`src/rtl/riscv_trap_pkg.sv`:
```
// Shared decode constants, cause codes and sequencer state encoding for the trap sequencer.
// Pure definitions; no logic.
package riscv_trap_pkg;

   localparam logic [3:0] OP_BRANCH = 4'd0;
   localparam logic [3:0] OP_JAL    = 4'd1;
   localparam logic [3:0] OP_JALR   = 4'd2;
   localparam logic [3:0] OP_SYSTEM = 4'd3;

   localparam logic [3:0] SUB_ECALL  = 4'd0;
   localparam logic [3:0] SUB_EBREAK = 4'd1;
   localparam logic [3:0] SUB_MRET   = 4'd2;

   localparam logic [3:0] CAUSE_MISALIGNED = 4'd0;
   localparam logic [3:0] CAUSE_ILLEGAL    = 4'd2;
   localparam logic [3:0] CAUSE_BREAKPOINT = 4'd3;
   localparam logic [3:0] CAUSE_ECALL_M    = 4'd11;

   localparam logic [1:0] ST_IDLE  = 2'd0;
   localparam logic [1:0] ST_ISSUE = 2'd1;
   localparam logic [1:0] ST_WAIT  = 2'd2;

   // Everything in a trap record except the pc-width fields.
   typedef struct packed {
      logic       valid;
      logic       ret;
      logic       is_interrupt;
      logic [3:0] cause;
      logic       ebreak_to_dbg;
      logic       async_cancel;
   } trap_kind_t;

endpackage

```
`src/rtl/riscv_irq_priority_encoder.sv`:
```
// Lowest-index-first priority encoder over the interrupt candidate vector.
// Purely combinational, no backpressure.
module riscv_irq_priority_encoder #(
   parameter int NUM_IRQ = 16
) (
   input  logic [NUM_IRQ-1:0] req,
   output logic               valid,
   output logic [3:0]         index
);

   always_comb begin
      valid = 1'b0;
      index = 4'd0;
      // Walk downwards so the lowest set bit is the last writer.
      for (int i = NUM_IRQ - 1; i >= 0; i--) begin
         if (req[i]) begin
            valid = 1'b1;
            index = 4'(i);
         end
      end
   end

endmodule

```
`src/rtl/riscv_i32_trap_sequencer.sv`:
```
// Latches and prioritises IRQs, merges exec exceptions into one registered trap record (event N -> record N+1).
// After issuing, further traps are held off until trap_complete or the WAIT watchdog expires.
module riscv_i32_trap_sequencer
   import riscv_trap_pkg::*;
#(
   parameter int                 NUM_IRQ   = 16,
   parameter int                 PC_WIDTH  = 32,
   parameter logic [NUM_IRQ-1:0] EDGE_MASK = '0,
   parameter int                 TIMEOUT   = 255
) (
   input  logic                clk,
   input  logic                reset_n,
   input  logic [NUM_IRQ-1:0]  irq_in,
   input  logic [NUM_IRQ-1:0]  irq_enable,
   input  logic                global_ie,
   input  logic                exec_valid,
   input  logic                exec_committed,
   input  logic [PC_WIDTH-1:0] exec_pc,
   input  logic [31:0]         exec_instruction,
   input  logic [3:0]          exec_op,
   input  logic [3:0]          exec_subop,
   input  logic                exec_illegal,
   input  logic                exec_illegal_pc,
   input  logic                branch_condition_met,
   input  logic                ebreak_to_dbg,
   input  logic                interrupt_ack,
   input  logic                trap_complete,
   output logic                interrupt_req,
   output logic [3:0]          interrupt_number,
   output logic                branch_taken,
   output logic                jalr,
   output logic                trap_valid,
   output logic                trap_ret,
   output logic                trap_is_interrupt,
   output logic [3:0]          trap_cause,
   output logic [PC_WIDTH-1:0] trap_pc,
   output logic [PC_WIDTH-1:0] trap_value,
   output logic                trap_ebreak_to_dbg,
   output logic                async_cancel,
   output logic                busy,
   output logic                timeout_err,
   output logic [NUM_IRQ-1:0]  irq_pending
);

   logic [1:0]          state;
   logic [15:0]         wait_cnt;
   logic [NUM_IRQ-1:0]  irq_hist;
   logic [NUM_IRQ-1:0]  irq_rise;
   logic [NUM_IRQ-1:0]  ack_clear;
   logic [NUM_IRQ-1:0]  pending_next;
   logic [NUM_IRQ-1:0]  cand;
   logic [NUM_IRQ-1:0]  sel_mask;
   logic                cand_vld;
   logic [3:0]          cand_idx;
   logic                in_idle;
   logic                ack_fire;
   logic                frozen_ok;
   logic                req_next;
   logic                take;
   logic                wait_done;
   logic                sys_commit;
   trap_kind_t          sel;
   logic [PC_WIDTH-1:0] sel_value;

   assign in_idle  = (state == ST_IDLE);
   assign busy     = !in_idle;
   assign irq_rise = irq_in & ~irq_hist;
   assign sel_mask = NUM_IRQ'(1) << interrupt_number;
   assign ack_fire = in_idle & interrupt_req & interrupt_ack;

   // Edge channels: a fresh rising edge beats the clear from a same-cycle ack.
   assign ack_clear    = ack_fire ? (sel_mask & EDGE_MASK) : '0;
   assign pending_next = (EDGE_MASK & ((irq_pending & ~ack_clear) | irq_rise))
                       | (~EDGE_MASK & irq_in);

   assign cand = (global_ie && in_idle) ? (irq_pending & irq_enable) : '0;

   riscv_irq_priority_encoder #(
      .NUM_IRQ (NUM_IRQ)
   ) u_prio (
      .req   (cand),
      .valid (cand_vld),
      .index (cand_idx)
   );

   // While a request is up the channel is frozen; it only survives if that channel stays eligible.
   assign frozen_ok = |(sel_mask & cand);
   assign req_next  = !take && (interrupt_req ? frozen_ok : cand_vld);

   always_comb begin
      branch_taken = 1'b0;
      jalr         = 1'b0;
      if (exec_committed) begin
         case (exec_op)
            OP_BRANCH: branch_taken = branch_condition_met;
            OP_JAL:    branch_taken = 1'b1;
            OP_JALR: begin
               branch_taken = 1'b1;
               jalr         = 1'b1;
            end
            default: ;
         endcase
      end
   end

   assign sys_commit = exec_valid && exec_committed && (exec_op == OP_SYSTEM);

   always_comb begin
      sel       = '0;
      sel_value = '0;
      if (ack_fire) begin
         sel.valid        = 1'b1;
         sel.is_interrupt = 1'b1;
         sel.cause        = interrupt_number;
         sel.async_cancel = 1'b1;
         sel_value        = exec_pc;
      end else if (exec_valid && exec_illegal_pc) begin
         sel.valid = 1'b1;
         sel.cause = CAUSE_MISALIGNED;
         sel_value = exec_pc;
      end else if (exec_valid && exec_illegal) begin
         sel.valid = 1'b1;
         sel.cause = CAUSE_ILLEGAL;
         sel_value = PC_WIDTH'(exec_instruction);
      end else if (sys_commit && exec_subop == SUB_ECALL) begin
         sel.valid = 1'b1;
         sel.cause = CAUSE_ECALL_M;
      end else if (sys_commit && exec_subop == SUB_EBREAK) begin
         sel.valid         = 1'b1;
         sel.cause         = CAUSE_BREAKPOINT;
         sel.ebreak_to_dbg = ebreak_to_dbg;
         sel_value         = exec_pc;
      end else if (sys_commit && exec_subop == SUB_MRET) begin
         sel.ret = 1'b1;
      end
   end

   assign take      = in_idle && (sel.valid || sel.ret);
   assign wait_done = trap_complete || (wait_cnt == 16'(TIMEOUT - 1));

   always_ff @(posedge clk) begin
      if (!reset_n) begin
         state              <= ST_IDLE;
         wait_cnt           <= '0;
         irq_hist           <= '1;
         irq_pending        <= '0;
         interrupt_req      <= 1'b0;
         interrupt_number   <= 4'd0;
         trap_valid         <= 1'b0;
         trap_ret           <= 1'b0;
         trap_is_interrupt  <= 1'b0;
         trap_cause         <= 4'd0;
         trap_pc            <= '0;
         trap_value         <= '0;
         trap_ebreak_to_dbg <= 1'b0;
         async_cancel       <= 1'b0;
         timeout_err        <= 1'b0;
      end else begin
         irq_hist      <= irq_in;
         irq_pending   <= pending_next;
         interrupt_req <= req_next;
         if (!interrupt_req) begin
            interrupt_number <= cand_idx;
         end
         trap_valid  <= 1'b0;
         trap_ret    <= 1'b0;
         timeout_err <= 1'b0;

         case (state)
            ST_IDLE: begin
               if (take) begin
                  state              <= ST_ISSUE;
                  trap_valid         <= sel.valid;
                  trap_ret           <= sel.ret;
                  trap_is_interrupt  <= sel.is_interrupt;
                  trap_cause         <= sel.cause;
                  trap_pc            <= exec_pc;
                  trap_value         <= sel_value;
                  trap_ebreak_to_dbg <= sel.ebreak_to_dbg;
                  async_cancel       <= sel.async_cancel;
               end
            end
            ST_ISSUE: begin
               state    <= ST_WAIT;
               wait_cnt <= '0;
            end
            ST_WAIT: begin
               if (wait_cnt != 16'hFFFF) begin
                  wait_cnt <= wait_cnt + 16'd1;
               end
               if (wait_done) begin
                  state              <= ST_IDLE;
                  timeout_err        <= !trap_complete;
                  trap_is_interrupt  <= 1'b0;
                  trap_cause         <= 4'd0;
                  trap_pc            <= '0;
                  trap_value         <= '0;
                  trap_ebreak_to_dbg <= 1'b0;
                  async_cancel       <= 1'b0;
               end
            end
            default: state <= ST_IDLE;
         endcase
      end
   end

endmodule

```
`config.mk`:
```
export PLATFORM = ihp-sg13g2
export DESIGN_NAME = riscv_i32_trap_sequencer
export DESIGN_NICKNAME = d
export VERILOG_FILES = /design/src/rtl/riscv_trap_pkg.sv /design/src/rtl/riscv_irq_priority_encoder.sv /design/src/rtl/riscv_i32_trap_sequencer.sv
export SDC_FILE = /design/constraint.sdc
export NUM_CORES = 1
export LEC_CHECK = 0
export BUFFER_PORTS_ARGS = -buffer_cell sg13g2_buf_2
export CORE_MARGIN = 17
export CORE_UTILIZATION = 52
export CTS_CLUSTER_SIZE = 5
export DETAILED_ROUTE_END_ITERATION = 12
export GPL_ROUTABILITY_DRIVEN = 0
export PLACE_DENSITY_LB_ADDON = 0.2
export SYNTH_ARGS = -nofsm -noshare
export SYNTH_HDL_FRONTEND = slang
export SYNTH_SLANG_ARGS = --single-unit
```
`constraint.sdc`:
```
create_clock -name clk -period 1.7 [get_ports clk]
set_input_delay 0.34 -clock clk [delete_from_list [all_inputs] [get_ports clk]]
set_output_delay 0.34 -clock clk [all_outputs]
set_load 0.005 [all_outputs]
```
==> results of run 1 <==
==> worst max path at each step <==
| stage | from | to | slack (ps) | cells past startpoint |
|---|---|---|---|---|
| global placement | exec_op[1] | trap_value[5] | 80 | 10 |
| detailed placement | exec_op[1] | trap_value[9] | 0.4 | 10 |
| finish | wait_cnt[5] | trap_value[1] | 180 | 8 |
| global route | wait_cnt[5] | trap_value[0] | 60 | 8 |
| floorplan | exec_op[1] | trap_value[21] | 190 | 8 |
| CTS | state[1] | trap_value[0] | 90 | 9 |
==> metrics by stage <==
| step | instance area (µm²) | setup slack (ps) | total power [W] | utilization, % |
|---|---|---|---|---|
| 2_1_floorplan | 11200 | 188 | 0.00421 | - |
| 3_3_place_gp | 13300 | 82.5 | 0.00451 | 69.0 |
| 3_5_place_dp | 13300 | 0.400 | 0.00454 | 69.0 |
| 4_1_cts | 14000 | 88.8 | 0.00668 | 72.9 |
| 5_1_grt | 14000 | 61.3 | 0.00687 | 73.0 |
| 6_report | 14000 | 178 | 0.00665 | 73.0 |
==> layer usage <==
layer | vias up | track usage, %
Metal4 | 0 | 0.497
Metal1 | 2916 | -
Metal5 | - | 0
Metal2 | 2605 | 28.8
Metal3 | 217 | 16.4
==> power breakdown <==
| part | total, W | switching [W] | internal, W |
|---|---|---|---|
| clock network | 0.00213 | 0.000721 | 0.00141 |
| logic | 0.000723 | 0.000399 | 0.000324 |
| registers | 0.00380 | 0.0000616 | 0.00374 |
==> sequential cells by signal, summed over array words and instances, names as in the netlist, 2 cells and up <==
name              flops
interrupt_number      4
irq_pending          16
trap_cause            4
trap_pc              32
trap_value           32
wait_cnt             16
state                 2
==> placed cells by master, fill, tap and decap left out, types with 7 or more instances in the layout <==
cell	instances
buf_2	221
a22oi_1	64
a21o_1	21
nand2_1	89
a21oi_1	40
tiehi	112
inv_1	15
nand3_1	13
and2_1	47
buf_1	54
o21ai_1	51
nor4_1	7
nand4_1	13
nor2_1	52
dfrbpq_1	111
nand2b_1	8
buf_16	16
==> cell families after synthesis <==
family / count (synthesis) / share of synthesized area (%)
AOI/OAI and AO/OA: 180 / 17.7
and+or+nand+nor: 263 / 21.8
DFF: 112 / 52.6
buffers and inverters: 65 / 5.61
muxes: 6 / 1.81
other: 1 / 0.0696
xor gates and xnor gates: 3 / 0.418
==> synthesized netlist by cell type <==
cell,n
a21o_1,21
a21oi_1,40
a221oi_1,4
a22oi_1,64
and2_1,47
and2_2,1
and3_1,4
and3_2,1
and4_1,1
buf_1,26
buf_16,1
buf_2,17
buf_4,3
buf_8,3
dfrbpq_1,112
inv_1,15
mux2_1,2
mux4_1,4
nand2_1,89
nand2_2,1
nand2b_1,8
nand3_1,13
nand3b_1,5
nand4_1,13
nor2_1,52
nor2_2,2
nor2b_1,3
nor3_1,6
nor4_1,7
nor4_2,3
o21ai_1,51
or2_1,4
or3_1,1
or3_2,1
or4_1,1
tiehi,1
xnor2_1,2
xor2_1,1
==> cell type report <==
cell class,instances,area (µm²)
Clock buffer,17,749
Fill cell,907,5190
Inverter,15,81.6
Multi-Input combinational cell,452,4350
Sequential cell,112,5490
Tie cell,112,813
Timing Repair Buffer,283,2530
==> what timing repair did <==
item | CTS | global route
hold endpoints to repair | 0 | 0
setup buffers | 0 | 1
setup endpoints to repair | 0 | 4
gates resized for setup | 0 | 1
==> critical path, delay by kind of cell (launching register included) <==
kind | cells | cell delay (ps)
buf+inv | 2 | 270
compound gates | 4 | 510
flops | 1 | 230
simple gates | 2 | 390
==> impl_metrics.tcl, run 1 <==
set metrics [dict create \
    nets 1108 \
    cp.arrival_ps 1690 \
    clkTransAtPathRegs_ps 30 \
    cts_made_buffers 17 \
    grt_pass1_vias 5731 \
    grt.overflow.total 0 \
    io_pins 213 \
    setup_viol_count_final 0 \
    p_leak_nw 409 \
    ys_seq_elements 112 \
    avgSynthCellArea_um2 16.5 \
    pwr_density_cell_mw_per_mm2 475 \
    totalWireLength_mm 25.7 \
    grt_usage_pct 11.1 \
    metal4_wirelength_mm 1.40 \
    grt_pass1_wl_mm 39.2 \
    dr_wl_metal3_mm 11.1 \
    hp-start "irq_in[1]" \
    maxSlewHeadroom_pct 88.2 \
    fin_crit_sh_pct 89.5 \
    antenna_cells 0 \
    initial_utilization_pct 54.3 \
    hold_violations 0 \
    whs_endpoint "irq_pending[1]" \
    drtPass1Iterations 5 \
    cp-start-kind "flop" \
    placedCellCount 973 \
    cts_tree "built" \
    syn2layout_area_growth_pct 34.4 \
    top_layer "Metal4" \
    r2r-start "wait_cnt[5]" \
    max_freq_mhz 657 \
    syn_inst 630 \
    grt_antenna_before_repair 0 \
    period_minus_slack_ps 1520 \
    clock-sinks 112 \
    ctsLongestPathBuffers 2 \
    wl_per_cell_um 26.0 \
    yosysTopAreaCell "dfrbpq_1" \
    violations "fanout limit" \
    status "finished, violations left" \
    stdcell_count 991 \
    cp_cell_sequence "nand4_1, or4_1, o21ai_1, a22oi_1, buf_4, buf_1, a21o_1, a21oi_1" \
    clockRootBuffer "buf_8" \
    core_area_mm2 0.0192 \
    fp.dieH_um 176 \
    hold_path_depth 2 \
    required_ps 1870 \
    h-tree-depth 4 \
    dp_hpwl_mm 20.9 \
    drcViolationCount 0 \
    cap_violations 0 \
    detail_route.vias_per_cell 5.79 \
    drt-metal2-wl_mm 13.3 \
    rrSetupSlack_ps 180 \
    drive_above_1_share_pct 25.8 \
    critPathKind "flop to flop" \
    max_stage_delay_ps 230 \
    die_w_um 176 \
    clock_latency_ps 300 \
    cts_hold_buf 0 \
    vias 5738 \
    vdd_drop_max_mv 20.8 \
    netlist_area_mm2 0.0104 \
    yosysSeqAreaShare_pct 52.6 \
    crit_path_end_kind "flop" \
    synth_top_area_share_pct 52.6 \
    drtIter0Drc 372 \
    placementRows 36 \
    skew_ps 7.95 \
    whs_ps 195 \
    rsz0062_at_grt "no" \
    crit_fanout 8 \
    final_max_slew_viol_count 0 \
    critPathSlowestCell "dfrbpq_1" \
    reg2reg_depth 8 \
    die-area_mm2 0.0308 \
    hold_class "primary input to flop" \
    synth_top_cells_by_area "dfrbpq_1 53%, a22oi_1 6.7%, nand2_1 6.2%" \
    yosysWarnings 1 \
    reg2reg_to "trap_value[1]" \
    nWellTaps 0 \
    drv_fanout 1 \
    synth_cell_types 38 \
    antenna_left 0 \
    io_buffers 212 \
    worst-slew-pin-transition_ps 297 \
    tns_ps 0 \
    grt_max_degree 17 \
]
(Power assumes the default switching activity.)
==> inputs of run 2 (changes only) <==
CORE_UTILIZATION = 50   (was 52)
==> run 2 against run 1 <==
Against the previous run: the run still ends with fanout limit unresolved; sequential power hardly changed; power up 0.42%; clock power is essentially flat; sequential share of layout area shrank 0.12 points; non-clock buffer count is 5 higher; design area grew 0.27%; count of clock-buffer cells in the layout stayed put; worst setup slack got worse by 57 ps; combinational power rose by 2%; routed wire length increased by 0.54%; cell count grew 0.50%; critical path type unchanged; largest power group unchanged.
==> impl_metrics.tcl, run 2 (synthesis gave the netlist of run 1 again) <==
set metrics [dict create \
    final_max_slew_viol_count 0 \
    fp.dieH_um 178 \
    hp-start "irq_in[9]" \
    die-area_mm2 0.0318 \
    worst-slew-pin-transition_ps 299 \
    detail_route.vias_per_cell 5.70 \
    whs_ps 193 \
    finish.instance_area_mm2 0.0140 \
    cts_tree "built" \
    violations "fanout limit" \
    setup_slack_ps 121 \
    vdd_drop_max_mv 5.29 \
    skew_ps 6.27 \
    cp.arrival_ps 1760 \
    vias 5675 \
    cp-start-kind "flop" \
    p_leak_nw 464 \
    hold_violations 0 \
    setup_viol_count_final 0 \
    cap_violations 0 \
    period_minus_slack_ps 1580 \
    status "finished, violations left" \
    totalWireLength_mm 25.9 \
    r2r-start "wait_cnt[7]" \
    rsz0062_at_grt "no" \
    dp_hpwl_mm 21.4 \
    grt_antenna_before_repair 0 \
    drv_fanout 1 \
    drive_above_1_share_pct 25.9 \
    clock_latency_ps 300 \
    drcViolationCount 0 \
    nets 1113 \
    wl_per_cell_um 26.0 \
    clockRootBuffer "buf_8" \
    antenna_left 0 \
    utilization_pct 69.8 \
    reg2reg_to "trap_pc[6]" \
    placementRows 37 \
    io_pins 213 \
    critPathKind "flop to flop" \
    whs_endpoint "irq_pending[9]" \
    hold_path_depth 2 \
    drtPass1Iterations 5 \
    fin_crit_sh_pct 92.9 \
    clock-sinks 112 \
    antenna_cells 0 \
    grt_pass1_vias 5756 \
    pwr_density_cell_mw_per_mm2 476 \
    core_area_mm2 0.0201 \
    crit_path_end_kind "flop" \
    die_w_um 178 \
    layout_common_cells "223 x buf_2, 112 x dfrbpq_1, 112 x tiehi" \
    grt_max_degree 17 \
    required_ps 1880 \
    h-tree-depth 4 \
    cts_made_buffers 17 \
    reg2reg_depth 10 \
    grt.overflow.total 0 \
    ctsLongestPathBuffers 2 \
    nWellTaps 0 \
    cts_hold_buf 0 \
    crit_fanout 8 \
    max_freq_mhz 633 \
    top_regs "trap_pc: 32 flops, trap_value: 32 flops" \
    layout_commonest_cell "buf_2" \
    grt_usage_pct 10.6 \
    grt_pass1_wl_mm 39.1 \
    syn2layout_area_growth_pct 34.8 \
    rrSetupSlack_ps 120 \
    dpl-instance-area_mm2 0.0133 \
    post-place-ws_ps -114 \
    stdcell_count 996 \
    crit_start "wait_cnt[7]" \
    drtIter0Drc 349 \
    placedCellCount 977 \
    hold_class "primary input to flop" \
    initial_utilization_pct 51.8 \
    maxSlewHeadroom_pct 88.1 \
    clkTransAtPathRegs_ps 30 \
    io_buffers 212 \
]
[run 2: through the flow]
stage               setup TNS [ps]  total power (W)
floorplan                        0          0.00421
global placement                 0          0.00452
detailed placement            -855          0.00455
CTS                              0          0.00669
global route                     0          0.00689
finish                           0          0.00668
[run 2: routing by layer]
metal	GRT usage [%]	routed length, µm	share of wire, %	vias up
Metal3	15.9	10800	42	182
Metal5	0	8	0.031	-
Metal4	0.0847	864	3.3	2
Metal2	27.8	14200	55	2572
Metal1	-	-	-	2919
[run 2: final cells by class]
type / count / area [µm²]
Sequential cell: 112 / 5490
Timing Repair Buffer: 288 / 2550
Fill cell: 990 / 6090
Clock buffer: 17 / 749
Inverter: 15 / 81.6
Multi-Input combinational cell: 452 / 4360
Tie cell: 112 / 813
[run 2: how the worst max path moves through the flow]
stage | to
floorplan | trap_value[21]
global placement | trap_value[11]
detailed placement | trap_pc[6]
CTS | trap_pc[6]
global route | trap_pc[11]
finish | trap_pc[6]
[run 2: timing repair]
action	CTS	global route
setup buffers	0	2
resized for setup	0	2
endpoints found under the setup margin	0	6
[run 2: power by group]
part	total [W]	switching [W]	internal [W]
Combinational	0.000735	0.000405	0.000330
Clock	0.00215	0.000740	0.00141
Sequential	0.00380	0.0000593	0.00374
Total	0.00668	0.00120	0.00548
[run 2: worst max-delay path, cell delays in order, from the launching register on]
cell	delay, ps
dfrbpq_1	220
nand4_1	160
or4_1	230
o21ai_1	160
a22oi_1	110
buf_4	120
buf_4	80
buf_1	130
buf_4	110
a22oi_1	90
nor2_1	40
==> inputs of run 3 (changes only) <==
PLACE_DENSITY = 0.9   (was default)
PLACE_DENSITY_LB_ADDON = default   (was 0.2)
==> run 3 against run 2 <==
Against the previous run: the flow still finishes with violations (fanout limit); cell count rose by 0.20%; via count increased by 2.9%; count of clock-buffer cells in the layout did not move; flip-flop and latch count unchanged; sequential power is essentially flat; worst setup slack gained 29 ps; power is 0.52% higher; largest power group unchanged.
==> impl_metrics.tcl, run 3 (synthesis gave the netlist of run 1 again) <==
set metrics [dict create \
    grt_max_degree 17 \
    dp_hpwl_mm 21.1 \
    ctsLongestPathBuffers 2 \
    cts_made_buffers 17 \
    crit_fanout 8 \
    io_buffers 212 \
    dr_wl_metal3_mm 10.7 \
    pwr_density_cell_mw_per_mm2 477 \
    top_layer "Metal4" \
    period_minus_slack_ps 1550 \
    critPathKind "flop to flop" \
    fin_crit_sh_pct 91.2 \
    h-tree-depth 4 \
    grt_usage_pct 11.0 \
    top_regs "trap_pc: 32 flops, trap_value: 32 flops" \
    critPathSlowestCell "dfrbpq_1" \
    die-area_mm2 0.0318 \
    io_pins 213 \
    violations "fanout limit" \
    drcViolationCount 0 \
    clock_latency_ps 300 \
    path_delay_family "compound AO/OA/AOI/OAI gates" \
    antenna_left 0 \
    crit_path_frequent_cell "a22oi_1" \
    maxSlewHeadroom_pct 87.1 \
    max_freq_mhz 645 \
    vdd_drop_max_mv 8.07 \
    cap_violations 0 \
    final_max_slew_viol_count 0 \
    grt_antenna_before_repair 0 \
    hold_violations 0 \
    wl_per_cell_um 26.9 \
    drtPass1Iterations 5 \
    grt_pass1_wl_mm 39.8 \
    utilization_pct 70.0 \
    drtIter0Drc 360 \
    placementRows 37 \
    layout_common_cells "225 x buf_2, 112 x dfrbpq_1, 112 x tiehi" \
    antenna_cells 0 \
    syn2layout_area_growth_pct 35.2 \
    detail_route.vias_per_cell 5.85 \
    initial_utilization_pct 51.8 \
    clkTransAtPathRegs_ps 30 \
    grt.overflow.total 0 \
    hold_class "primary input to flop" \
    worst-slew-pin-transition_ps 324 \
    core_area_mm2 0.0201 \
    die_w_um 178 \
    nWellTaps 0 \
    tns_ps 0 \
    clockRootBuffer "buf_8" \
    totalWireLength_mm 26.8 \
    status "finished, violations left" \
    setup_viol_count_final 0 \
    required_ps 1870 \
    drive_above_1_share_pct 26.1 \
    drv_fanout 1 \
    crit_path_end_kind "flop" \
    cp.arrival_ps 1720 \
    layout_commonest_cell "buf_2" \
    grt_pass1_vias 5726 \
    nets 1115 \
    skew_ps 9.87 \
    vias 5841 \
    rsz0062_at_grt "no" \
    p_leak_nw 478 \
    cts_hold_buf 0 \
    clock-sinks 112 \
    worst-path-buf-inv 4 \
    fp.dieH_um 178 \
    cts_tree "built" \
    cp-start-kind "flop" \
    drt-metal2-wl_mm 14.5 \
    cp_cell_sequence "nor2_2, a22oi_1, a21oi_1, buf_1, a22oi_1, buf_8, buf_4, buf_2, a22oi_1, nor2_1" \
    max_stage_delay_ps 250 \
    metal4_wirelength_mm 1.69 \
]
## run 3: cell count changes in the layout (fill, tap and decap cells not counted)
| cell | before | now |
|---|---|---|
| a21oi_1 | 39 | 40 |
| a21oi_2 | 1 | 0 |
| buf_1 | 58 | 56 |
| buf_2 | 223 | 225 |
| buf_4 | 6 | 5 |
| buf_8 | 2 | 5 |
| nor4_1 | 6 | 7 |
| nor4_2 | 4 | 3 |
## run 3: worst reg2reg max path: stages (launching register included)
cell,delay [ps]
dfrbpq_1,250
nor2_2,110
a22oi_1,180
a21oi_1,150
buf_1,110
a22oi_1,130
buf_8,130
buf_4,100
buf_2,110
a22oi_1,80
nor2_1,80
## run 3: final timing paths
path,from,end,slack [ps],cells after the start
hold reg to reg,trap_value[15],trap_value[15],280,2
setup / recovery,state[1],trap_pc[18],150,10
hold / removal,irq_in[13],irq_pending[13],190,2
setup reg to reg,state[1],trap_pc[18],150,10
## run 3: what timing repair did
item                                    CTS  global route
endpoints found under the setup margin    0            17
hold endpoints to repair                  0             0
gates resized for setup                   0             1
setup buffers                             0             4
## run 3: metrics by stage
| step | area [µm²] | power, W | hold slack, ps | instances | setup WS, ps |
|---|---|---|---|---|---|
| final | 14100 | 0.00672 | 193 | 998 | 150 |
| after global routing | 14100 | 0.00691 | 164 | 998 | 35.7 |
| after CTS | 14100 | 0.00672 | 164 | 994 | 100 |
| after detailed placement | 13300 | 0.00455 | 276 | 977 | -23.7 |
| after global placement | 13300 | 0.00453 | 271 | 977 | 84.0 |
| after floorplan | 11200 | 0.00421 | 270 | 741 | 188 |
## run 3: power by group
part | switching, W | internal, W
Clock | 0.000757 | 0.00141
Combinational | 0.000417 | 0.000338
Sequential | 0.0000572 | 0.00374
Total | 0.00123 | 0.00549
## run 3: layout make-up
| type | instances | area [µm²] |
|---|---|---|
| Timing Repair Buffer | 290 | 2610 |
| Fill cell | 908 | 6050 |
| Clock buffer | 17 | 749 |
| Multi-Input combinational cell | 452 | 4350 |
| Sequential cell | 112 | 5490 |
| Tie cell | 112 | 813 |
| Inverter | 15 | 81.6 |
## run 3: layer usage
metal	GRT usage, %	up-vias
Metal3	15.5	244
Metal1	-	2936
Metal4	0.325	0
Metal5	0	-
Metal2	29.6	2661
